[src/rtl/uart_tx_sched.sv]
// Round-robin scheduler sharing one UART transmitter between NUM_REQ byte producers.
// Latency: grant edge -> tx_start/ack next cycle; frame end -> next tx_start in GAP_CYCLES+2.
// Backpressure: req held until ack; req ignored outside IDLE; tx_busy gates frame completion.
module uart_tx_sched #(
    parameter int NUM_REQ      = 4,
    parameter int GAP_CYCLES   = 16,
    parameter int BUSY_TIMEOUT = 64
) (
    input  logic                 clk_top,
    input  logic                 rst_top,
    input  logic [NUM_REQ-1:0]   req,
    input  logic [8*NUM_REQ-1:0] req_data,
    output logic [NUM_REQ-1:0]   ack,
    output logic                 tx_start,
    output logic [7:0]           tx_data,
    input  logic                 tx_busy,
    output logic                 sched_busy,
    output logic [2:0]           active_id,
    output logic                 err_timeout
);

    localparam int CNT_MAX = (GAP_CYCLES > BUSY_TIMEOUT) ? GAP_CYCLES : BUSY_TIMEOUT;
    localparam int CNT_W   = $clog2(CNT_MAX + 1);

    localparam logic [CNT_W-1:0] TO_LOAD  = CNT_W'(BUSY_TIMEOUT - 1);
    localparam logic [CNT_W-1:0] GAP_LOAD = CNT_W'(GAP_CYCLES);
    localparam logic [CNT_W-1:0] CNT_ONE  = CNT_W'(1);
    localparam logic [2:0]       LAST_ID  = 3'(NUM_REQ - 1);

    typedef enum logic [2:0] {
        ST_IDLE,
        ST_START,
        ST_WAIT_BUSY,
        ST_WAIT_DONE,
        ST_GAP
    } state_t;

    state_t             state_q, state_d;
    logic [CNT_W-1:0]   cnt_q, cnt_d;
    logic [7:0]         tx_data_q, tx_data_d;
    logic [2:0]         active_id_q, active_id_d;
    logic [NUM_REQ-1:0] ack_q, ack_d;
    logic               tx_start_q, tx_start_d;
    logic               sched_busy_q, sched_busy_d;
    logic               err_timeout_q, err_timeout_d;

    logic [7:0] req_ext;
    logic [2:0] cand;
    logic       grant_vld;
    logic [2:0] grant_id;
    logic [7:0] grant_byte;

    // The round-robin pointer is the last granted id; search starts one past it.
    always_comb begin
        req_ext   = 8'(req);
        cand      = 3'd0;
        grant_vld = 1'b0;
        grant_id  = active_id_q;
        for (int k = 1; k <= NUM_REQ; k++) begin
            cand = 3'((int'(active_id_q) + k) % NUM_REQ);
            if (!grant_vld && req_ext[cand]) begin
                grant_vld = 1'b1;
                grant_id  = cand;
            end
        end
        grant_byte = 8'h00;
        for (int i = 0; i < NUM_REQ; i++) begin
            if (grant_id == 3'(i)) begin
                grant_byte = req_data[8*i +: 8];
            end
        end
    end

    always_comb begin
        state_d       = state_q;
        cnt_d         = cnt_q;
        tx_data_d     = tx_data_q;
        active_id_d   = active_id_q;
        ack_d         = '0;
        tx_start_d    = 1'b0;
        err_timeout_d = 1'b0;

        case (state_q)
            ST_IDLE: begin
                if (grant_vld) begin
                    state_d     = ST_START;
                    tx_data_d   = grant_byte;
                    active_id_d = grant_id;
                    tx_start_d  = 1'b1;
                    for (int i = 0; i < NUM_REQ; i++) begin
                        ack_d[i] = (grant_id == 3'(i));
                    end
                end
            end
            ST_START: begin
                // One less than the limit so the error lands BUSY_TIMEOUT cycles after tx_start.
                state_d = ST_WAIT_BUSY;
                cnt_d   = TO_LOAD;
            end
            ST_WAIT_BUSY: begin
                if (tx_busy) begin
                    state_d = ST_WAIT_DONE;
                    cnt_d   = '0;
                end else if (cnt_q <= CNT_ONE) begin
                    state_d       = ST_IDLE;
                    cnt_d         = '0;
                    err_timeout_d = 1'b1;
                end else begin
                    cnt_d = cnt_q - CNT_ONE;
                end
            end
            ST_WAIT_DONE: begin
                if (!tx_busy) begin
                    if (GAP_CYCLES > 0) begin
                        state_d = ST_GAP;
                        cnt_d   = GAP_LOAD;
                    end else begin
                        state_d = ST_IDLE;
                    end
                end
            end
            ST_GAP: begin
                if (cnt_q <= CNT_ONE) begin
                    state_d = ST_IDLE;
                    cnt_d   = '0;
                end else begin
                    cnt_d = cnt_q - CNT_ONE;
                end
            end
            default: begin
                state_d = ST_IDLE;
                cnt_d   = '0;
            end
        endcase

        sched_busy_d = (state_d != ST_IDLE);
    end

    always_ff @(posedge clk_top or posedge rst_top) begin
        if (rst_top) begin
            state_q       <= ST_IDLE;
            cnt_q         <= '0;
            tx_data_q     <= 8'h00;
            active_id_q   <= LAST_ID;
            ack_q         <= '0;
            tx_start_q    <= 1'b0;
            sched_busy_q  <= 1'b0;
            err_timeout_q <= 1'b0;
        end else begin
            state_q       <= state_d;
            cnt_q         <= cnt_d;
            tx_data_q     <= tx_data_d;
            active_id_q   <= active_id_d;
            ack_q         <= ack_d;
            tx_start_q    <= tx_start_d;
            sched_busy_q  <= sched_busy_d;
            err_timeout_q <= err_timeout_d;
        end
    end

    assign ack         = ack_q;
    assign tx_start    = tx_start_q;
    assign tx_data     = tx_data_q;
    assign sched_busy  = sched_busy_q;
    assign active_id   = active_id_q;
    assign err_timeout = err_timeout_q;

endmodule

[config.mk]
export PLATFORM = asap7
export DESIGN_NAME = uart_tx_sched
export DESIGN_NICKNAME = d
export VERILOG_FILES = /design/src/rtl/uart_tx_sched.sv
export SDC_FILE = /design/constraint.sdc
export NUM_CORES = 1
export LEC_CHECK = 0
export BUFFER_PORTS_ARGS = -buffer_cell BUFx2_ASAP7_75t_R
export CAP_MARGIN = 20
export CORE_ASPECT_RATIO = 0.75
export CORE_UTILIZATION = 30
export CORNER = TC
export DETAILED_ROUTE_END_ITERATION = 10
export HOLD_SLACK_MARGIN = 2.0
export PLACE_DENSITY = 0.62
export SKIP_LAST_GASP = 1
export SLEW_MARGIN = 10
export SYNTH_ARGS = -nofsm -noshare
export SYNTH_HDL_FRONTEND = slang
export SYNTH_SLANG_ARGS = --single-unit
[constraint.sdc]
# times in ps, capacitances in fF
create_clock -name clk_top -period 350 [get_ports clk_top]
set_input_delay 52.5 -clock clk_top [delete_from_list [all_inputs] [get_ports clk_top]]
set_output_delay 52.5 -clock clk_top [all_outputs]
set_load 5 [all_outputs]
==> flow_summary.yaml, run 1 <==
status:
  status: "finished, final reports clean"
critical_path:
  path_class: "flop to flop"
  crit_required_ps: 391
  path_max_fanout: 8
  cp-end-kind: "flop"
  reg2reg_to: "tx_data[4]"
  r2r_slack_ps: 36
  timing.rr.start: "active_id[0]"
  worstRegToRegCells: 6
  worstPathArrival_ps: 354
  critPathLaunchType: "flop"
power:
  ir_drop_mv: 4.53
  clockPowerShare: 0.066
  totalPowerFinal_uw: 612
  internal_power_uw: 345
  switching_share: 0.436
  leakage_uw: 0.0207
  power.switching_uw: 267
  power_density_nw_per_um2: 19200
  seq_power_share: 0.296
  p_comb_frac: 0.637
layout:
  syn2layout_area_growth_pct: 26.8
  nets: 312
  design_area_um2: 31.9
  nFillCells: 439
  n_antenna_cell: 0
  layout-drive-gt1-share: 0.390
  final_cell_mix: "BUFx2 (59), INVx1 (32), DFFASRHQNx1 (28), TIEHIx1 (28), AO21x1 (23)"
  final_common_cell: "BUFx2"
synth:
  synth_warnings: 1
  syn_area_um2: 25.2
  ys_ff_latch: 28
  synth.top_cell.area_share: 0.422
  synthTopCellsByArea: "DFFASRHQNx1 (42%), AO21x1 (8.0%), OA22x2 (5.8%)"
  synthArstFlopShare: 1.00
  synth_ff_type: "DFFASRHQNx1"
  synth_seq_area_share: 0.422
  synth_cell_types: 28
  post_synth.cell_area_avg_um2: 0.132
  yosys.area.top_type: "DFFASRHQNx1"
  synthCells: 191
sta:
  skew_ps: 7.12
  rsz0062_at_grt: "false"
  finalCriticalPeriod_ps: 314
  fmax_ghz: 3.19
  layout_worst_path_cycle_share: 0.896
  max-slew-margin-rel: 0.761
  setup_viol: 0
  drv_slew: 0
  finalSetupTns_ps: 0
  tightestPinTransition_ps: 76.5
  whs_ps: 4.64
  hold_violations: 0
floorplanning:
  die_area_um2: 125
  ios: 57
  rows: 29
  core_um2: 82.4
  initial_utilization: 0.305
  die_w_um: 12.6
  floorplan.die.height_um: 9.93
cts:
  clk_latency_ps: 55
  clock-sinks: 28
  clk_pin_slew_ps: 49
  clock_path_buffers: 2
  ctsResizeCount: 0
  hold_buffers: 0
  cts_root_buf: "BUFx2"
  cts.htree.levels: 1
  cts_buffers: 3
  cts_setup_buffers: 0
  tritoncts: "built"
grt:
  track_usage: 0.0552
  grt_max_degree: 23
  grt_pass1_vias: 1919
  grt_first_pass_wirelength_um: 908
  overflow: 0
placed_design:
  gp_congestion: 0.557
  dp_hpwl_um: 441
  place_area_um2: 31.6
  numPortBuffers: 56
routing:
  routed_wl_um: 572
  first_pass_iters: 4
  vias: 2134
  wire_per_inst_um: 1.73
  drc: 0
  drt_iter0_markers: 65
  ant_nets: 0
  via_per_inst: 6.47
job:
  cap_viol_max_count: 0
min_path:
  hp-class: "input port to asynchronous set/reset pin"
## power by group through the flow
stage	clock network [µW]	registers, µW	logic [µW]
detailed placement	0	185	391
floorplan	0	174	345
CTS	41.3	181	392
finish	40.6	181	390
global placement	0	184	389
global route	43.9	184	409
## worst max-delay path by stage
stage | from | to | slack (ps)
final | active_id[0] | tx_data[4] | 36
after CTS | active_id[0] | tx_data[4] | 38
after detailed placement | active_id[0] | tx_data[4] | 46
after global routing | active_id[0] | tx_data[4] | 28
after floorplan | active_id[0] | tx_data[1] | 66
after global placement | active_id[0] | tx_data[4] | 52
## metrics by stage
step	utilization	cells	setup slack, ps
2_1_floorplan	-	218	66.2
3_3_place_gp	0.384	326	52.0
3_5_place_dp	0.384	326	45.9
4_1_cts	0.387	330	38.2
5_1_grt	0.387	330	27.7
6_report	0.387	330	36.4
## registers in the layout (all words and copies together) (netlist names)
signal	count
tx_data	8
sched_busy	1
tx_start	1
state_q	3
active_id	3
err_timeout	1
cnt_q	7
ack	4
## routing by layer
metal / global-route usage / up-vias / wire length, µm
M7: 0 / - / 0
M6: 0 / 0 / 0
M5: 0.0134 / 0 / 24
M4: 0.0273 / 36 / 67
M3: 0.0938 / 130 / 244
M2: 0.137 / 1162 / 236
M1: - / 806 / -
## worst max-delay path, stage by stage (launching register included)
cell and delay (ps):
DFFASRHQNx1 95, AND2x2 36, OA21x2 25, NAND2x1 30, AND3x1 53, AO221x1 37, OA22x2 22
## final cells by class
type | count | area, µm² | share of cell area
Timing Repair Buffer | 60 | 4.43 | 0.139
Multi-Input combinational cell | 118 | 12.1 | 0.380
Sequential cell | 28 | 10.6 | 0.333
Inverter | 34 | 1.55 | 0.0484
Tie cell | 28 | 1.22 | 0.0384
Clock buffer | 3 | 0.219 | 0.00685
Clock inverter | 1 | 0.0729 | 0.00228
Tap cell | 58 | 1.69 | 0.0530
## cell usage after synthesis (all sizes together), types with 2 or more instances
cell type and instances:
AND4 18, AO21 23, AND2 10, OA22 10
AND3 14, INV 34, OA21 12, OAI21 2
NAND2 7, AO221 5, BUF 10, OR3 9
DFFASRHQN 28
## cell families after synthesis
logic type / share of synthesized area
other: 0.00174
buffers and inverters: 0.0950
AOI/OAI and AO/OA: 0.248
and+or+nand+nor: 0.233
DFF: 0.422
No activity file was read; power rests on OpenSTA's default activity.
==> run 2: changes to the inputs <==
- GPL_TIMING_DRIVEN: not set -> 0
==> flow_summary.yaml, run 2 (synthesized netlist as in run 1, its figures left out) <==
routing:
  ant_nets: 0
  drc: 0
  wire_per_inst_um: 1.67
  drt_iter0_markers: 30
  via_per_inst: 6.37
  routed_wl_um: 560
  vias: 2140
  first_pass_iters: 2
critical_path:
  path_max_fanout: 8
  worstRegToRegCells: 6
  worstPathArrival_ps: 364
  path_class: "flop to flop"
  endpoint: "tx_data[4]"
  crit_required_ps: 390
  critPathLaunchType: "flop"
  r2r_slack_ps: 26
  timing.rr.start: "active_id[0]"
  cp-end-kind: "flop"
  reg2reg_to: "tx_data[4]"
  crit_path_start: "active_id[0]"
status:
  status: "finished, final reports clean"
floorplanning:
  floorplan.die.height_um: 9.93
  rows: 29
  initial_utilization: 0.305
  die_w_um: 12.6
  core_um2: 82.4
  die_area_um2: 125
  ios: 57
cts:
  cts_setup_buffers: 0
  hold_buffers: 0
  clk_latency_ps: 53
  cts.htree.levels: 1
  cts_buffers: 3
  ctsResizeCount: 0
  clk_pin_slew_ps: 47
  clock_path_buffers: 2
  cts_root_buf: "BUFx2"
  tritoncts: "built"
  clock-sinks: 28
placed_design:
  place_area_um2: 32.1
  dp_hpwl_um: 442
  gp_congestion: 0.560
  place_inst: 332
  numPortBuffers: 56
layout:
  final_cell_mix: "BUFx2 (65), INVx1 (32), DFFASRHQNx1 (28), TIEHIx1 (28), AO21x1 (23)"
  nets: 318
  syn2layout_area_growth_pct: 28.8
  final_common_cell: "BUFx2"
  nFillCells: 436
  largest_register_ffs: 8
  n_antenna_cell: 0
  design_area_um2: 32.4
  final_cell_count_no_fill: 336
  layout-drive-gt1-share: 0.403
min_path:
  hp-start: "tx_busy"
  whs_path_depth: 3
  hp-class: "input port to flop"
job:
  cap_viol_max_count: 0
power:
  leakage_uw: 0.0214
  power_density_nw_per_um2: 19300
  totalPowerFinal_uw: 624
  ir_drop_mv: 5.11
sta:
  skew_ps: 5.83
  setup_viol: 0
  finalSetupTns_ps: 0
  rsz0062_at_grt: "false"
  hold_violations: 0
  drv_slew: 0
  max-slew-margin-rel: 0.236
  fmax_ghz: 3.09
  tightestPinTransition_ps: 244
  layout_worst_path_cycle_share: 0.924
  finalCriticalPeriod_ps: 324
  whs_ps: 33.1
grt:
  track_usage: 0.0531
  overflow: 0
  grt_pass1_vias: 2004
  grt_max_degree: 29
  grt_first_pass_wirelength_um: 877
## run 2: cell types whose count changed in the layout (fill, tap and decap cells not counted), sizes merged
cell and delta:
BUF +6
## run 2: how the worst min path moves through the flow
stage / endpoint / slack [ps]
global placement: cnt_q[6] / 62
CTS: state_q[0] / 32
detailed placement: cnt_q[6] / 62
global route: state_q[0] / 31
finish: state_q[0] / 33
floorplan: cnt_q[6] / 58
## run 2: area by class of cell
class | count | area [µm²] | area share
multi-input combinational | 118 | 12.1 | 0.374
clock inverter | 1 | 0.0729 | 0.00225
inverter | 34 | 1.55 | 0.0477
buffer | 10 | 0.846 | 0.0261
sequential | 28 | 10.6 | 0.327
tap | 58 | 1.69 | 0.0522
clock buffer | 3 | 0.219 | 0.00675
timing repair buffer | 56 | 4.08 | 0.126
tie | 28 | 1.22 | 0.0378
## run 2: critical path: stages (launching register included)
cell         delay [ps]
DFFASRHQNx1          96
AND2x2               36
OA21x2               26
NAND2x1              32
AND3x1               57
AO221x1              39
OA22x2               23
## run 2: layer usage
metal	GRT usage	routed length (µm)	up-vias
M7	0	0	-
M4	0.0276	56	35
M3	0.0945	239	133
M2	0.124	239	1154
M5	0.0140	25	0
M6	0	0	0
M1	-	-	818
## run 2: where the power goes
part,internal (µW),leakage (µW),switching [µW],total [µW]
logic,198,0.0164,213,411
clock network,10.2,0.000281,28.8,39.0
registers,146,0.00474,28.5,174
## run 2: metrics by stage
| step | util | setup WS [ps] |
|---|---|---|
| after floorplan | - | 66.2 |
| after global placement | 0.390 | 36.9 |
| after detailed placement | 0.390 | 37.0 |
| after CTS | 0.393 | 27.5 |
| after global routing | 0.393 | 18.5 |
| final | 0.393 | 26.5 |
==> run 3: changes to the inputs <==
- CORE_ASPECT_RATIO: 0.75 -> 2
==> flow_summary.yaml, run 3 (synthesized netlist as in run 1, its figures left out) <==
status:
  status: "finished, final reports clean"
layout:
  largest_register_ffs: 8
  utilization: 0.411
  layout-drive-gt1-share: 0.403
  multi_input_area_um2: 12.1
  n_antenna_cell: 0
  register_area_um2: 10.6
  nFillCells: 451
  syn2layout_area_growth_pct: 33.3
  nets: 318
  final_common_cell: "BUFx2"
  final_cell_mix: "BUFx2 (62), INVx1 (32), DFFASRHQNx1 (28), TIEHIx1 (28), AO21x1 (23)"
floorplanning:
  die_area_um2: 127
  ios: 57
  rows: 47
  die_w_um: 8.48
  core_um2: 81.5
  floorplan.die.height_um: 15.0
  initial_utilization: 0.309
routing:
  wire_per_inst_um: 1.66
  via_per_inst: 5.58
  first_pass_iters: 3
  drt_iter0_markers: 62
  ant_nets: 0
  wl_m3_um: 348
  vias: 2075
  routed_wl_um: 618
  m4_length_um: 52
  drc: 0
  wl_m2_um: 180
min_path:
  whs_path_depth: 3
  hp-start: "tx_busy"
  holdPathEnd: "state_q[0]"
  hp-class: "input port to flop"
sta:
  finalSetupTns_ps: 0
  finalCriticalPeriod_ps: 319
  skew_ps: 3.41
  layout_worst_path_cycle_share: 0.910
  fmax_ghz: 3.14
  hold_violations: 0
  tightestPinTransition_ps: 253
  drv_slew: 0
  max-slew-margin-rel: 0.209
  rsz0062_at_grt: "false"
  timing.final.ws_setup_ps: 31.5
  setup_viol: 0
cts:
  cts_buffers: 3
  tritoncts: "built"
  clock_path_buffers: 2
  clk_pin_slew_ps: 30
  cts_setup_buffers: 0
  cts_root_buf: "BUFx4"
  cts.htree.levels: 1
  clock-sinks: 28
  clk_latency_ps: 56
  hold_buffers: 0
  ctsResizeCount: 0
critical_path:
  r2r_slack_ps: 31
  cp-end-kind: "flop"
  reg2reg_to: "tx_data[7]"
  critPathLaunchType: "flop"
  crit_required_ps: 390
  worstPathArrival_ps: 359
  path_max_fanout: 8
  timing.rr.start: "active_id[0]"
  path_class: "flop to flop"
  worstRegToRegCells: 6
power:
  power_density_nw_per_um2: 18900
  ir_drop_mv: 3.50
  leakage_uw: 0.0216
placed_design:
  gp_congestion: 0.544
  numPortBuffers: 56
  dp_worst_setup_slack_ps: 39.4
  dp_hpwl_um: 503
grt:
  track_usage: 0.0618
  grt_first_pass_wirelength_um: 957
  grt_pass1_vias: 2007
  overflow: 0
  grt_max_degree: 29
job:
  cap_viol_max_count: 0
==> run 3: layout make-up <==
type                       count  area share
multi-input combinational    118       0.361
sequential                    28       0.316
timing repair buffer          56       0.122
tap                           94      0.0817
inverter                      34      0.0461
tie                           28      0.0365
buffer                        10      0.0252
clock buffer                   3     0.00913
clock inverter                 1     0.00217
==> run 3: layer usage <==
metal / global-route usage / up-vias / share of wire
M5: 0.0339 / 0 / 0.060
M1: - / 818 / -
M3: 0.142 / 102 / 0.56
M4: 0.0186 / 31 / 0.084
M7: 0 / - / 0
M6: 0 / 0 / 0
M2: 0.103 / 1124 / 0.29
==> run 3: worst max-delay path by stage <==
stage / start / endpoint / slack [ps] / cells past startpoint
after floorplan: active_id[0] / tx_data[1] / 66 / 6
after CTS: active_id[0] / tx_data[3] / 34 / 6
after global routing: active_id[0] / tx_data[7] / 25 / 6
after detailed placement: active_id[0] / tx_data[3] / 39 / 6
final: active_id[0] / tx_data[7] / 31 / 6
after global placement: active_id[0] / tx_data[3] / 39 / 6
==> run 3: critical path, stage by stage (launching register included) <==
cell and delay, ps:
DFFASRHQNx1 92, AND2x2 37, OA21x2 25, NAND2x1 30, AND3x1 56, AO221x1 37, OA22x2 22
==> run 3: where the power goes <==
part | total, µW | switching [µW] | leakage [µW] | internal, µW
Sequential | 174 | 28.1 | 0.00474 | 146
Clock | 46.5 | 29.6 | 0.000435 | 16.9
Combinational | 414 | 216 | 0.0164 | 198
==> run 3: metrics by stage <==
stage	hold WS (ps)	area (µm²)	power (µW)	cells
floorplan	57.8	26.3	518	218
global placement	60.5	33.2	590	368
detailed placement	60.5	33.2	593	368
CTS	32.6	33.5	639	372
global route	32.0	33.5	661	372
finish	34.7	33.5	635	372
